===== config.mk =====
export PLATFORM = ihp-sg13g2
export DESIGN_NAME = timestamp_scheduler_flat
export DESIGN_NICKNAME = d
export VERILOG_FILES = /design/src/rtl/qc_sched_pkg.sv /design/src/rtl/timestamp_scheduler_if.sv /design/src/rtl/sched_fifo.sv /design/src/rtl/timestamp_scheduler.sv /design/src/flat_wrapper.sv
export SDC_FILE = /design/constraint.sdc
export NUM_CORES = 2
export LEC_CHECK = 0
export BUFFER_PORTS_ARGS = -buffer_cell sg13g2_buf_4
export CORE_UTILIZATION = 62
export DETAILED_ROUTE_END_ITERATION = 6
export GPL_TIMING_DRIVEN = 0
export PLACE_DENSITY = 0.8
export SYNTH_ARGS = -nofsm -noshare
export SYNTH_HDL_FRONTEND = slang
export SYNTH_SLANG_ARGS = --single-unit

===== constraint.sdc =====
create_clock -name clk -period 4.4 [get_ports clk]
set_input_delay 0.88 -clock clk [delete_from_list [all_inputs] [get_ports clk]]
set_output_delay 0.88 -clock clk [all_outputs]
set_load 0.05 [all_outputs]

===== src/rtl/qc_sched_pkg.sv =====
// Shared types for the timestamp scheduler: widths, FIFO entry layout, run states
// and the modular time comparison used by every channel's head check.
package qc_sched_pkg;

  localparam int TIME_W = 20;
  localparam int WORD_W = 18;

  typedef struct packed {
    logic [TIME_W-1:0] t;
    logic [WORD_W-1:0] word;
  } sched_entry_t;

  typedef enum logic [1:0] {
    IDLE = 2'd0,
    RUN  = 2'd1,
    DONE = 2'd2
  } sched_state_e;

  // Distance from now to the entry time, mod 2^TIME_W; negative means the entry is in the past.
  function automatic logic signed [TIME_W-1:0] time_delta(input logic [TIME_W-1:0] head_t,
                                                          input logic [TIME_W-1:0] now);
    return $signed(head_t - now);
  endfunction

endpackage


===== src/rtl/timestamp_scheduler_if.sv =====
// Dispatcher-side bus of the scheduler: per-channel timed writes and collision flags in,
// per-channel issue pulses and words out.
interface timestamp_scheduler_if
  import qc_sched_pkg::*;
#(
  parameter int NCH = 4
) ();

  logic [NCH-1:0]        fifo_wr_en;
  logic [TIME_W*NCH-1:0] abs_time;
  logic [WORD_W*NCH-1:0] fifo_wd;
  logic [NCH-1:0]        err_bit;
  logic [NCH-1:0]        issue_valid;
  logic [WORD_W*NCH-1:0] issue_word;

  modport master (
    output fifo_wr_en, abs_time, fifo_wd, err_bit,
    input  issue_valid, issue_word
  );

  modport slave (
    input  fifo_wr_en, abs_time, fifo_wd, err_bit,
    output issue_valid, issue_word
  );

endinterface


===== src/rtl/sched_fifo.sv =====
// Show-ahead FIFO of timestamped entries for one channel; head is valid whenever not empty.
// A write into a full FIFO is taken only when the same cycle also pops.
module sched_fifo
  import qc_sched_pkg::*;
#(
  parameter int DEPTH = 16
) (
  input  logic         clk,
  input  logic         reset,
  input  logic         flush,
  input  logic         wr,
  input  sched_entry_t wd,
  input  logic         rd,
  output logic         full,
  output logic         empty,
  output sched_entry_t head
);

  localparam int AW = $clog2(DEPTH);

  logic [AW:0]  wr_ptr_q, wr_ptr_d;
  logic [AW:0]  rd_ptr_q, rd_ptr_d;
  sched_entry_t mem_q [DEPTH];
  logic         do_wr, do_rd;

  always_comb begin
    empty    = (wr_ptr_q == rd_ptr_q);
    full     = (wr_ptr_q[AW] != rd_ptr_q[AW]) && (wr_ptr_q[AW-1:0] == rd_ptr_q[AW-1:0]);
    do_rd    = rd && !empty;
    do_wr    = wr && (!full || do_rd);
    head     = mem_q[rd_ptr_q[AW-1:0]];
    wr_ptr_d = wr_ptr_q;
    rd_ptr_d = rd_ptr_q;
    if (flush) begin
      wr_ptr_d = '0;
      rd_ptr_d = '0;
    end else begin
      if (do_wr) wr_ptr_d = wr_ptr_q + 1'b1;
      if (do_rd) rd_ptr_d = rd_ptr_q + 1'b1;
    end
  end

  always_ff @(posedge clk or negedge reset) begin
    if (!reset) begin
      wr_ptr_q <= '0;
      rd_ptr_q <= '0;
    end else begin
      wr_ptr_q <= wr_ptr_d;
      rd_ptr_q <= rd_ptr_d;
    end
  end

  // Storage carries no reset; only the pointers define occupancy.
  always_ff @(posedge clk) begin
    if (do_wr && !flush) mem_q[wr_ptr_q[AW-1:0]] <= wd;
  end

endmodule


===== src/rtl/timestamp_scheduler.sv =====
// Per-channel timed issue scheduler: releases each buffered word when the shared run timer
// reaches its absolute time, under an IDLE/RUN/DONE run controller with sticky error status.
module timestamp_scheduler
  import qc_sched_pkg::*;
#(
  parameter int NCH   = 4,
  parameter int DEPTH = 16
) (
  input  logic                    clk,
  input  logic                    reset,
  input  logic                    start,
  input  logic                    stop,
  input  logic                    clear,
  input  logic                    halt_on_err,
  timestamp_scheduler_if.slave    bus,
  output logic [TIME_W-1:0]       timer,
  output logic                    busy,
  output logic                    done,
  output logic [NCH-1:0]          late_err,
  output logic [NCH-1:0]          ovf_err,
  output logic [NCH-1:0]          col_err
);

  sched_state_e state_q, state_d;
  logic [TIME_W-1:0]     timer_q, timer_d;
  logic [NCH-1:0]        late_q, late_d;
  logic [NCH-1:0]        ovf_q, ovf_d;
  logic [NCH-1:0]        col_q, col_d;
  logic [NCH-1:0]        issue_valid_q, issue_valid_d;
  logic [WORD_W*NCH-1:0] issue_word_q, issue_word_d;

  logic                     run, open_win, flush, new_err;
  logic [NCH-1:0]           full, empty, wr_req, pop, match, late_evt, ovf_evt, col_evt;
  sched_entry_t             head [NCH];
  logic signed [TIME_W-1:0] delta [NCH];

  for (genvar g = 0; g < NCH; g++) begin : g_ch
    sched_entry_t wd;
    assign wd = {bus.abs_time[g*TIME_W +: TIME_W], bus.fifo_wd[g*WORD_W +: WORD_W]};

    sched_fifo #(.DEPTH(DEPTH)) u_fifo (
      .clk   (clk),
      .reset (reset),
      .flush (flush),
      .wr    (wr_req[g]),
      .wd    (wd),
      .rd    (pop[g]),
      .full  (full[g]),
      .empty (empty[g]),
      .head  (head[g])
    );
  end

  // Per-channel head check, write acceptance and error events.
  always_comb begin
    run      = (state_q == RUN);
    open_win = (state_q != DONE);
    match    = '0;
    late_evt = '0;
    pop      = '0;
    wr_req   = '0;
    ovf_evt  = '0;
    col_evt  = '0;
    for (int i = 0; i < NCH; i++) begin
      delta[i]    = time_delta(head[i].t, timer_q);
      match[i]    = run && !empty[i] && (delta[i] == '0);
      late_evt[i] = run && !empty[i] && delta[i][TIME_W-1];
      pop[i]      = match[i] || late_evt[i];
      wr_req[i]   = open_win && bus.fifo_wr_en[i];
      ovf_evt[i]  = wr_req[i] && full[i] && !pop[i];
      col_evt[i]  = open_win && bus.err_bit[i];
    end
    new_err = |{late_evt, ovf_evt, col_evt};
  end

  // Run controller; the timer holds on the cycle that leaves RUN.
  always_comb begin
    state_d = state_q;
    timer_d = timer_q;
    flush   = 1'b0;
    case (state_q)
      IDLE: begin
        if (start) begin
          state_d = RUN;
          timer_d = '0;
        end
      end
      RUN: begin
        if (stop || (halt_on_err && new_err)) state_d = DONE;
        else                                   timer_d = timer_q + 1'b1;
      end
      DONE: begin
        if (clear) begin
          state_d = IDLE;
          timer_d = '0;
          flush   = 1'b1;
        end
      end
      default: state_d = IDLE;
    endcase
  end

  always_comb begin
    late_d        = flush ? '0 : (late_q | late_evt);
    ovf_d         = flush ? '0 : (ovf_q | ovf_evt);
    col_d         = flush ? '0 : (col_q | col_evt);
    issue_valid_d = match;
    issue_word_d  = issue_word_q;
    for (int i = 0; i < NCH; i++) begin
      if (match[i]) issue_word_d[i*WORD_W +: WORD_W] = head[i].word;
    end
  end

  always_ff @(posedge clk or negedge reset) begin
    if (!reset) begin
      state_q       <= IDLE;
      timer_q       <= '0;
      late_q        <= '0;
      ovf_q         <= '0;
      col_q         <= '0;
      issue_valid_q <= '0;
      issue_word_q  <= '0;
    end else begin
      state_q       <= state_d;
      timer_q       <= timer_d;
      late_q        <= late_d;
      ovf_q         <= ovf_d;
      col_q         <= col_d;
      issue_valid_q <= issue_valid_d;
      issue_word_q  <= issue_word_d;
    end
  end

  assign timer           = timer_q;
  assign busy            = (state_q == RUN);
  assign done            = (state_q == DONE);
  assign late_err        = late_q;
  assign ovf_err         = ovf_q;
  assign col_err         = col_q;
  assign bus.issue_valid = issue_valid_q;
  assign bus.issue_word  = issue_word_q;

endmodule


===== src/flat_wrapper.sv =====
// flat-port wrapper written by rule: the top's interface ports become plain ports
module timestamp_scheduler_flat import qc_sched_pkg::*;
#(
  parameter int NCH   = 4,
  parameter int DEPTH = 16
)
  (clk, reset, start, stop, clear, halt_on_err, timer, busy, done, late_err, ovf_err, col_err, bus_fifo_wr_en, bus_abs_time, bus_fifo_wd, bus_err_bit, bus_issue_valid, bus_issue_word);
  timestamp_scheduler_if #(.NCH(NCH)) bus_i ();
  input  logic clk;
  input  logic reset;
  input  logic start;
  input  logic stop;
  input  logic clear;
  input  logic halt_on_err;
  output logic [TIME_W-1:0] timer;
  output logic busy;
  output logic done;
  output logic [NCH-1:0] late_err;
  output logic [NCH-1:0] ovf_err;
  output logic [NCH-1:0] col_err;
  input wire logic [$bits(bus_i.fifo_wr_en)-1:0] bus_fifo_wr_en;
  input wire logic [$bits(bus_i.abs_time)-1:0] bus_abs_time;
  input wire logic [$bits(bus_i.fifo_wd)-1:0] bus_fifo_wd;
  input wire logic [$bits(bus_i.err_bit)-1:0] bus_err_bit;
  output wire logic [$bits(bus_i.issue_valid)-1:0] bus_issue_valid;
  output wire logic [$bits(bus_i.issue_word)-1:0] bus_issue_word;
  assign bus_i.fifo_wr_en = bus_fifo_wr_en;
  assign bus_i.abs_time = bus_abs_time;
  assign bus_i.fifo_wd = bus_fifo_wd;
  assign bus_i.err_bit = bus_err_bit;
  assign bus_issue_valid = bus_i.issue_valid;
  assign bus_issue_word = bus_i.issue_word;
  timestamp_scheduler #(.NCH(NCH), .DEPTH(DEPTH)) u_core (.clk(clk), .reset(reset), .start(start), .stop(stop), .clear(clear), .halt_on_err(halt_on_err), .bus(bus_i), .timer(timer), .busy(busy), .done(done), .late_err(late_err), .ovf_err(ovf_err), .col_err(col_err));
endmodule

===== ihp-sg13g2_excerpts/config.mk =====
# From ihp-sg13g2/config.mk (excerpt)
# The design's config.mk overrides what is set with ?=.
export DONT_USE_CELLS += \
sg13g2_lgcp_1 \
sg13g2_sighold \
sg13g2_slgcp_1 \
sg13g2_dfrbp_2
export IO_PLACER_V ?= Metal2
export IO_PLACER_H ?= Metal3
export MIN_ROUTING_LAYER    ?= Metal2
export MAX_ROUTING_LAYER    ?= Metal5

===== ihp-sg13g2_excerpts/tech.lef =====
# From ihp-sg13g2/lef/sg13g2_tech.lef (excerpt)
LAYER Metal1
  TYPE ROUTING ;
  DIRECTION HORIZONTAL ;
  PITCH 0.42 ;
  WIDTH 0.16 ;
END Metal1
LAYER Metal2
  TYPE ROUTING ;
  DIRECTION VERTICAL ;
  PITCH 0.48 ;
  WIDTH 0.20 ;
END Metal2
LAYER Metal3
  TYPE ROUTING ;
  DIRECTION HORIZONTAL ;
  PITCH 0.42 ;
  WIDTH 0.20 ;
END Metal3
LAYER Metal4
  TYPE ROUTING ;
  DIRECTION VERTICAL ;
  PITCH 0.48 ;
  WIDTH 0.20 ;
END Metal4
LAYER Metal5
  TYPE ROUTING ;
  DIRECTION HORIZONTAL ;
  PITCH 0.42 ;
  WIDTH 0.20 ;
END Metal5
# From ihp-sg13g2/lef/sg13g2_stdcell.lef (excerpt)
SITE CoreSite
  CLASS CORE ;
  SIZE 0.48 BY 3.78 ;
END CoreSite

===== ihp-sg13g2_excerpts/setRC.tcl =====
# From ihp-sg13g2/setRC.tcl (excerpt)
# kohm/um and pF/um, for estimates until the routed wires are extracted.
set_layer_rc -layer Metal2 -resistance 2.53519E-03 -capacitance 1.69121E-04
set_layer_rc -layer Metal3 -resistance 1.54329E-03 -capacitance 1.82832E-04
set_layer_rc -layer Metal4 -resistance 6.31424E-04 -capacitance 1.66454E-04
set_layer_rc -layer Metal5 -resistance 6.84051E-04 -capacitance 8.57431E-05
set_wire_rc -signal -resistance 2.07259E-03 -capacitance 1.73072E-04
set_wire_rc -clock -resistance 2.48603E-03 -capacitance 1.44812E-04

===== ihp-sg13g2_excerpts/cells.lib =====
/* An excerpt, not the whole library; the values are those that the flow read. It holds, for a
   selection of cell families, the type with the most total area after synthesis. Some cells of the
   worst setup path after synthesis are included. Delay tables are given for some arcs of that path.
   Where several tables fit an arc's edges, the slowest sets its delay; tables that set no delay on
   this path are left out. Further tables are examples, with their first few index points only.
   Everything else is left out. */
/* ihp-sg13g2/lib/sg13g2_stdcell_typ_1p20V_25C.lib */
library (sg13g2_stdcell_typ_1p20V_25C) {
  delay_model : table_lookup;
  capacitive_load_unit (1,pf);
  leakage_power_unit : "1pW";
  time_unit : "1ns";
  voltage_unit : "1V";
  nom_temperature : 25;
  nom_voltage : 1.2;
  operating_conditions (sg13g2_stdcell_typ_1p20V_25C) {
    process : 1;
    temperature : 25;
    voltage : 1.2;
  }
  lu_table_template (TIMING_DELAY_7x7ds1) {
    variable_1 : input_net_transition;
    variable_2 : total_output_net_capacitance;
  }
  power_lut_template (passive_POWER_7x1ds1) {
    variable_1 : input_transition_time;
  }
  cell (sg13g2_a221oi_1) {
    area : 14.5152;
    pin (Y) {
      direction : "output";
      function : "!((A1*A2)+(B1*B2)+C1)";
      timing () {
        related_pin : "A2";
        timing_sense : negative_unate;
        timing_type : combinational;
        when : "(A1 * B1 * !B2 * !C1)";
        cell_rise (TIMING_DELAY_7x7ds1) {
          index_1 ("0.0186, 0.0966, 0.174, 0.3294, 0.6408, 1.263, 2.5074");
          index_2 ("0.001, 0.0234, 0.039, 0.0648, 0.108, 0.18, 0.3");
          values ( \
            "0.118621, 0.318279, 0.455509, 0.682144, 1.06126, 1.69295, 2.74547", \
            "0.148888, 0.349803, 0.48724, 0.714417, 1.09371, 1.72585, 2.77782", \
            "0.16945, 0.373222, 0.510878, 0.738071, 1.11769, 1.74922, 2.80309", \
            "0.200227, 0.415539, 0.554807, 0.782205, 1.16219, 1.79458, 2.84683", \
            "0.241427, 0.486626, 0.633852, 0.867223, 1.24912, 1.88153, 2.93511", \
            "0.2868, 0.592015, 0.759565, 1.01333, 1.41199, 2.05194, 3.10514", \
            "0.339234, 0.742133, 0.949066, 1.24206, 1.68704, 2.36914, 3.44898" \
          );
        }
      }
    }
    pin (A1) {
      direction : "input";
      capacitance : 0.00296655;
      rise_capacitance : 0.00294125;
      fall_capacitance : 0.00299185;
    }
    pin (A2) {
      direction : "input";
      capacitance : 0.00300247;
      rise_capacitance : 0.00305076;
      fall_capacitance : 0.00295419;
    }
    pin (B1) {
      direction : "input";
      capacitance : 0.00292453;
      rise_capacitance : 0.00291621;
      fall_capacitance : 0.00293285;
    }
    pin (B2) {
      direction : "input";
      capacitance : 0.00302059;
      rise_capacitance : 0.00308525;
      fall_capacitance : 0.00295594;
    }
    pin (C1) {
      direction : "input";
      capacitance : 0.0028559;
      rise_capacitance : 0.00293337;
      fall_capacitance : 0.00277843;
    }
  }
  cell (sg13g2_buf_1) {
    area : 7.2576;
    cell_leakage_power : 110.317;
    pin (X) {
      direction : "output";
      function : "A";
    }
    pin (A) {
      direction : "input";
      capacitance : 0.00226339;
      rise_capacitance : 0.00229273;
      fall_capacitance : 0.00223405;
    }
  }
  cell (sg13g2_buf_2) {
    area : 9.072;
    pin (X) {
      direction : "output";
      function : "A";
      timing () {
        related_pin : "A";
        timing_sense : positive_unate;
        timing_type : combinational;
        cell_rise (TIMING_DELAY_7x7ds1) {
          index_1 ("0.0186, 0.0966, 0.174, 0.3294, 0.6408, 1.263, 2.5074");
          index_2 ("0.001, 0.0468, 0.078, 0.1296, 0.216, 0.36, 0.6");
          values ( \
            "0.0560683, 0.126202, 0.169967, 0.241918, 0.362315, 0.562233, 0.895548", \
            "0.0935084, 0.164723, 0.20844, 0.280341, 0.400506, 0.601202, 0.934418", \
            "0.117733, 0.190429, 0.234213, 0.306203, 0.42641, 0.626761, 0.960431", \
            "0.152792, 0.229717, 0.272788, 0.344359, 0.46425, 0.664215, 0.997503", \
            "0.200937, 0.287749, 0.330368, 0.401223, 0.520785, 0.719891, 1.05289", \
            "0.26609, 0.368462, 0.411913, 0.48229, 0.601108, 0.800279, 1.13212", \
            "0.354724, 0.48041, 0.528316, 0.600564, 0.719995, 0.917843, 1.24889" \
          );
        }
      }
    }
    pin (A) {
      direction : "input";
      capacitance : 0.00261926;
      rise_capacitance : 0.002663;
      fall_capacitance : 0.00257552;
    }
  }
  cell (sg13g2_dfrbpq_1) {
    area : 48.9888;
    cell_leakage_power : 510.516;
    pin (Q) {
      direction : "output";
      function : "IQ";
      timing () {
        related_pin : "CLK";
        timing_sense : non_unate;
        timing_type : rising_edge;
        cell_rise (TIMING_DELAY_7x7ds1) {
          index_1 ("0.0186, 0.0966, 0.174, 0.3294, 0.6408, 1.263, 2.5074");
          index_2 ("0.001, 0.0234, 0.039, 0.0648, 0.108, 0.18, 0.3");
          values ( \
            "0.156312, 0.221556, 0.264872, 0.336742, 0.456284, 0.655461, 0.98727", \
            "0.193883, 0.259702, 0.303134, 0.374646, 0.494267, 0.693571, 1.02603", \
            "0.219552, 0.28525, 0.328671, 0.400172, 0.519756, 0.718981, 1.05283", \
            "0.258003, 0.323679, 0.367198, 0.438686, 0.558207, 0.75734, 1.0894", \
            "0.313349, 0.378983, 0.422406, 0.494019, 0.613563, 0.812697, 1.14462", \
            "0.389671, 0.455303, 0.498808, 0.570266, 0.689911, 0.889149, 1.22102", \
            "0.492522, 0.55849, 0.601935, 0.673454, 0.793027, 0.992345, 1.32417" \
          );
        }
      }
    }
    pin (CLK) {
      direction : "input";
      capacitance : 0.00276968;
      rise_capacitance : 0.00296935;
      fall_capacitance : 0.00253673;
      internal_power () {
        rise_power (passive_POWER_7x1ds1) {
          index_1 ("0.0186, 0.0966, 0.174");
          values ( \
            "0.0110468, 0.0106605, 0.0106869" \
          );
        }
      }
    }
    pin (D) {
      direction : "input";
      capacitance : 0.00141962;
      rise_capacitance : 0.00140953;
      fall_capacitance : 0.00142972;
    }
    pin (RESET_B) {
      direction : "input";
      capacitance : 0.00508666;
      rise_capacitance : 0.00509659;
      fall_capacitance : 0.00507838;
    }
    ff (IQ,IQN) {
      clear : "RESET_B'";
      clocked_on : "CLK";
      next_state : "D";
    }
  }
  cell (sg13g2_mux2_1) {
    area : 18.144;
    cell_leakage_power : 246.339;
    pin (X) {
      direction : "output";
      function : "(!S*A0)+(S*A1)";
    }
    pin (A0) {
      direction : "input";
      capacitance : 0.00278055;
      rise_capacitance : 0.00282301;
      fall_capacitance : 0.00273808;
    }
    pin (A1) {
      direction : "input";
      capacitance : 0.00288461;
      rise_capacitance : 0.0029269;
      fall_capacitance : 0.00284232;
    }
    pin (S) {
      direction : "input";
      capacitance : 0.00505031;
      rise_capacitance : 0.00509659;
      fall_capacitance : 0.00500403;
    }
  }
  cell (sg13g2_nor2_1) {
    area : 7.2576;
    cell_leakage_power : 82.9235;
    pin (Y) {
      direction : "output";
      function : "!(A+B)";
    }
    pin (A) {
      direction : "input";
      capacitance : 0.00304068;
      rise_capacitance : 0.00301218;
      fall_capacitance : 0.00306918;
    }
    pin (B) {
      direction : "input";
      capacitance : 0.00291906;
      rise_capacitance : 0.00299277;
      fall_capacitance : 0.00284534;
    }
  }
}

The excerpt's cells in the synthesized netlist
Cells by type: dfrbpq_1 (number 2582, total area 126489.1 um2); mux2_1 (number 2727, total area 49478.7 um2); buf_1 (number 566, total area 4107.8 um2); nor2_1 (number 197, total area 1429.7 um2); buf_2 (number 148, total area 1342.7 um2); a221oi_1 (number 36, total area 522.5 um2); other types (32) (number 2219, total area 44665.2 um2); all cells (number 8475, total area 228035.8 um2).

Worst setup path after synthesis, arc by arc
Ideal clock, no wire load.

Path type: register to register. Launch clock arrival: 0.0000 ns.

Arcs: dfrbpq_1 (pins CLK->Q, edge in and out rise->rise, input transition 0.0000 ns, fanout 1, load 0.0039 pF, cell delay 0.1557 ns); buf_4 (pins A->X, edge in and out rise->rise, input transition 0.0281 ns, fanout 3, load 0.0272 pF, cell delay 0.0974 ns); buf_8 (pins A->X, edge in and out rise->rise, input transition 0.0444 ns, fanout 10, load 0.0782 pF, cell delay 0.0987 ns); mux2_1 (pins S->X, edge in and out rise->fall, input transition 0.0526 ns, fanout 1, load 0.0028 pF, cell delay 0.1585 ns); mux4_1 (pins A3->X, edge in and out fall->fall, input transition 0.0348 ns, fanout 2, load 0.0051 pF, cell delay 0.1928 ns); mux2_1 (pins A1->X, edge in and out fall->fall, input transition 0.0449 ns, fanout 1, load 0.0026 pF, cell delay 0.1130 ns); buf_2 (pins A->X, edge in and out fall->fall, input transition 0.0346 ns, fanout 7, load 0.0214 pF, cell delay 0.0960 ns); and2_1 (pins B->X, edge in and out fall->fall, input transition 0.0456 ns, fanout 1, load 0.0022 pF, cell delay 0.0770 ns); buf_1 (pins A->X, edge in and out fall->fall, input transition 0.0216 ns, fanout 4, load 0.0110 pF, cell delay 0.0787 ns); or2_1 (pins A->X, edge in and out fall->fall, input transition 0.0437 ns, fanout 1, load 0.0030 pF, cell delay 0.1078 ns); a221oi_1 (pins A2->Y, edge in and out fall->rise, input transition 0.0284 ns, fanout 1, load 0.0033 pF, cell delay 0.1429 ns); o21ai_1 (pins B1->Y, edge in and out rise->fall, input transition 0.1120 ns, fanout 1, load 0.0026 pF, cell delay 0.0618 ns); [5 not listed]; buf_2 (pins A->X, edge in and out rise->rise, input transition 0.0651 ns, fanout 4, load 0.0105 pF, cell delay 0.0931 ns); or4_1 (pins C->X, edge in and out rise->rise, input transition 0.0352 ns, fanout 1, load 0.0027 pF, cell delay 0.0766 ns); buf_2 (pins A->X, edge in and out rise->rise, input transition 0.0280 ns, fanout 4, load 0.0122 pF, cell delay 0.0777 ns); nand4_1 (pins D->Y, edge in and out rise->fall, input transition 0.0370 ns, fanout 1, load 0.0026 pF, cell delay 0.1016 ns); buf_2 (pins A->X, edge in and out fall->fall, input transition 0.0972 ns, fanout 3, load 0.0082 pF, cell delay 0.1074 ns); nand3_1 (pins C->Y, edge in and out fall->rise, input transition 0.0287 ns, fanout 1, load 0.0039 pF, cell delay 0.0438 ns); buf_4 (pins A->X, edge in and out rise->rise, input transition 0.0373 ns, fanout 10, load 0.0326 pF, cell delay 0.1068 ns); or3_1 (pins B->X, edge in and out rise->rise, input transition 0.0497 ns, fanout 1, load 0.0039 pF, cell delay 0.0860 ns); buf_4 (pins A->X, edge in and out rise->rise, input transition 0.0300 ns, fanout 2, load 0.0126 pF, cell delay 0.0864 ns); buf_8 (pins A->X, edge in and out rise->rise, input transition 0.0306 ns, fanout 10, load 0.0533 pF, cell delay 0.0822 ns); buf_4 (pins A->X, edge in and out rise->rise, input transition 0.0401 ns, fanout 10, load 0.0510 pF, cell delay 0.1234 ns); mux2_1 (pins S->X, edge in and out rise->fall, input transition 0.0670 ns, fanout 1, load 0.0014 pF, cell delay 0.1606 ns).

Arrival time: 3.1196 ns. Data required time: 4.2780 ns. Path slack: 1.1584 ns.

==> metrics.txt <==
initial core utilization=0.622; H-Tree Level Count=6; crit-path max FO=8; Slew @ Worst Pin=0.652 ns; final core utilization=0.762; CTS buffer count=404; number of cell rows=160; worst setup path category=reg -> reg; crit path from=u_core.g_ch[2].u_fifo.rd_ptr_q[2]; f_max=0.229 GHz; Crit. End Element=register; Die X=641 um; DRC violations left=0; xor/xnor share of the synthesized area=0.00535; worst path arrival time=4.71 ns; Buf/Inv on CP=13; Fillers=12800; CP max stage delay=0.30 ns; flops & latches, synth=2582; failing checks=fanout limit; share of layout cells above drive strength 1=0.126; Gate Count Post-Synth=8475; synthesized area per cell=26.9 um2; Reg clk slew, reported paths=0.03 ns; Non-Filler Instances=12300; pwr dens=343 nW/um2; initial antenna violation count=24; max-fanout violation count=2; Clock Latency Late Sink=0.48 ns; hold path endpoint=u_core.col_err[1]; Compound-Gate Fraction of Synth Area=0.0144; start point of the worst hold path=u_core.col_err[1]; crit path max-delay cell type=mux4_1; family with the most delay on the worst path=buffers and inverters; final setup fails=0; worst endpoint required time=4.74 ns; # port buffers=121; largest net degree at the start of global routing=17; DP HPWL=393000 um; Global Route Usage Sum=0.158; max-cap viol count=0; mapped cell area=228000 um2; register area share after synthesis=0.555; cell mode on critical path=buf_8; status=finished with violations; peak supply drop=8.57 mV; vias in the first global route=84100; hold buffers post-CTS=0; synth unique cells=38; area delta synth->final=22.4%; Min Clock Period, post-route=4.37 ns; mux cell area share after synthesis=0.329; max_slew headroom=0.740; HP Class=reg -> reg; drt pass-1 iters=5; RePlAce Congestion=0.511; first-pass GRT wire length=743000 um; share of synthesized cell area in and, or, nand and nor gates=0.0396; Avg WL per Cell=43.5 um; Yosys warning count=1; FF-to-FF End=u_core.g_ch[2].u_fifo.mem_q[12][21]; core area=366000 um2; post-route worst setup slack=0.0279 ns; Hold Fails Final Rpt=0; RSZ-0062 raised after global routing=yes; Reg2Reg Setup Slack=0.03 ns; Chip Height=641 um; Via density=6.67; Clock Skews=0.0201 ns; DR iter-0 viols=5645; DIE AREA=411000 um2; Final nets=12400; well tap count=0; Most used DFF post-synth=dfrbpq_1; max-slew violations=0; DR vias=82000; CTS Buffer Depth=4; hold depth=2; critical path startpoint category=register; total grt overflow=0; FF-to-FF Start=u_core.g_ch[2].u_fifo.rd_ptr_q[2]; CTS tree=done; remaining antenna violation count=0; CTS Sinks=2582; DP Cell Count=11700; Pwr Total=0.0956 W; part of the cycle the worst path needs=0.994; main combinational cell family by area after synthesis=multiplexers; dpl ws=-2.44 ns; final wirelength=534000 um; LEAKAGE=7980 nW; Register-to-Register Path Depth=28; CTS Root Cell=buf_16; io pins=276
## worst max-delay path by stage
stage                                          end  slack [ns]  cells after the start
6_report       u_core.g_ch[2].u_fifo.mem_q[12][21]        0.03                     28
5_1_grt         u_core.g_ch[2].u_fifo.mem_q[2][25]       -0.21                     34
4_1_cts         u_core.g_ch[3].u_fifo.mem_q[2][30]      0.0006                     32
3_5_place_dp   u_core.g_ch[0].u_fifo.mem_q[12][24]       -2.44                     30
3_3_place_gp   u_core.g_ch[2].u_fifo.mem_q[12][28]        0.09                     23
2_1_floorplan   u_core.g_ch[3].u_fifo.mem_q[3][27]        1.16                     28
## sequential cells by signal, summed over array words and instances (netlist names), 20 cells and up
signal / count
u_core.g_ch.u_fifo.rd_ptr_q: 20
u_core.g_ch.u_fifo.mem_q: 2432
u_core.timer: 20
u_core.bus.issue_word: 72
u_core.g_ch.u_fifo.wr_ptr_q: 20
## repair_timing
| item | CTS | global route |
|---|---|---|
| setup buffers | 61 | 113 |
| resized for setup | 722 | 345 |
| pin swaps | 51 | 80 |
| endpoints found under the setup margin | 2577 | 1881 |
## cell usage after synthesis, types with 14 or more instances
master,number,share of area
or2_1,34,0.0014
buf_1,566,0.018
nor3_1,67,0.0027
a22oi_1,44,0.0021
xor2_1,19,0.0012
buf_4,153,0.0097
buf_2,148,0.0059
nor3_2,19,0.0014
dfrbpq_1,2582,0.55
nor4_2,28,0.0027
xnor2_1,65,0.0041
buf_8,174,0.018
mux4_1,671,0.11
nor2b_1,35,0.0014
or4_1,20,0.0013
nor2_1,197,0.0063
nand2_1,141,0.0045
nand4_1,62,0.0030
mux2_1,2727,0.22
o21ai_1,125,0.0050
and2_1,74,0.0029
or3_1,33,0.0018
a21o_1,20,0.0011
nand3b_1,16,0.00089
nand3_1,64,0.0025
nand2b_1,52,0.0021
a221oi_1,36,0.0023
inv_1,96,0.0023
nor4_1,36,0.0017
and4_1,16,0.0010
and3_1,36,0.0020
a21oi_1,96,0.0038
buf_16,14,0.0028
## metrics by stage
step	setup TNS, ns	cell area (um2)	hold WS [ns]
after floorplan	0	246000	0.280
after global placement	0	247000	0.274
after detailed placement	-4177.95	252000	0.276
after CTS	0	275000	0.282
after global routing	-40.38	279000	0.297
final	0	279000	0.281
## layout make-up
| class | count | area (um2) | area share |
|---|---|---|---|
| clock buffers | 413 | 18700 | 0.0671 |
| repair buffers | 985 | 13700 | 0.0492 |
| flip-flops and latches | 2582 | 126000 | 0.453 |
| diodes | 6 | 32.7 | 0.000117 |
| multi-input cells | 4738 | 88900 | 0.318 |
| clock inverters | 1 | 7.26 | 0.0000260 |
| plain buffers | 1037 | 13100 | 0.0468 |
| inverters | 99 | 562 | 0.00202 |
| tie cells | 2432 | 17700 | 0.0632 |
## cell usage in the layout (no fill, tap or decap), drive strengths merged
cell type  count
a21o          20
a21oi         98
a221oi        36
a22oi         44
and2          74
and3          36
and4          16
antennanp      6
buf         2435
dfrbpq      2582
inv          100
mux2        2727
mux4         671
nand2        142
nand2b        52
nand3         64
nand3b        16
nand4         62
nor2         199
nor2b         35
nor3          86
nor4          64
o21ai        125
or2           34
or3           33
or4           20
tiehi       2432
xnor2         65
xor2          19
## power by group
| group | switching [W] | internal (W) | total [W] |
|---|---|---|---|
| registers | 0.00308 | 0.0435 | 0.0466 |
| logic | 0.0125 | 0.0156 | 0.0282 |
| clock network | 0.00723 | 0.0137 | 0.0209 |
| total | 0.0229 | 0.0728 | 0.0956 |
## logic make-up (layout without fill, tap and decap cells)
logic type / after synthesis / in the layout
buffers and inverters: 1154 / 2535
AOI/OAI and AO/OA: 323 / 323
xor gates and xnor gates: 84 / 84
DFF: 2582 / 2582
other: 1 / 2438
and+or+nand+nor: 933 / 933
muxes: 3398 / 3398
## routing by layer
metal / vias up / routed length [um] / global-route usage
Metal3: 3093 / 230000 / 0.251
Metal5: - / 974 / 0.000627
Metal2: 39800 / 273000 / 0.379
Metal1: 39000 / - / -
Metal4: 95 / 30200 / 0.0135
## worst reg2reg max path, delay by kind of cell (launching register included)
kind,cells,stage delay (ns)
buf+inv,13,1.50
simple gates,9,1.43
compound gates,3,0.57
mux,2,0.48
flops,1,0.19
xor+xnor,1,0.09
(Power assumes the default switching activity.)
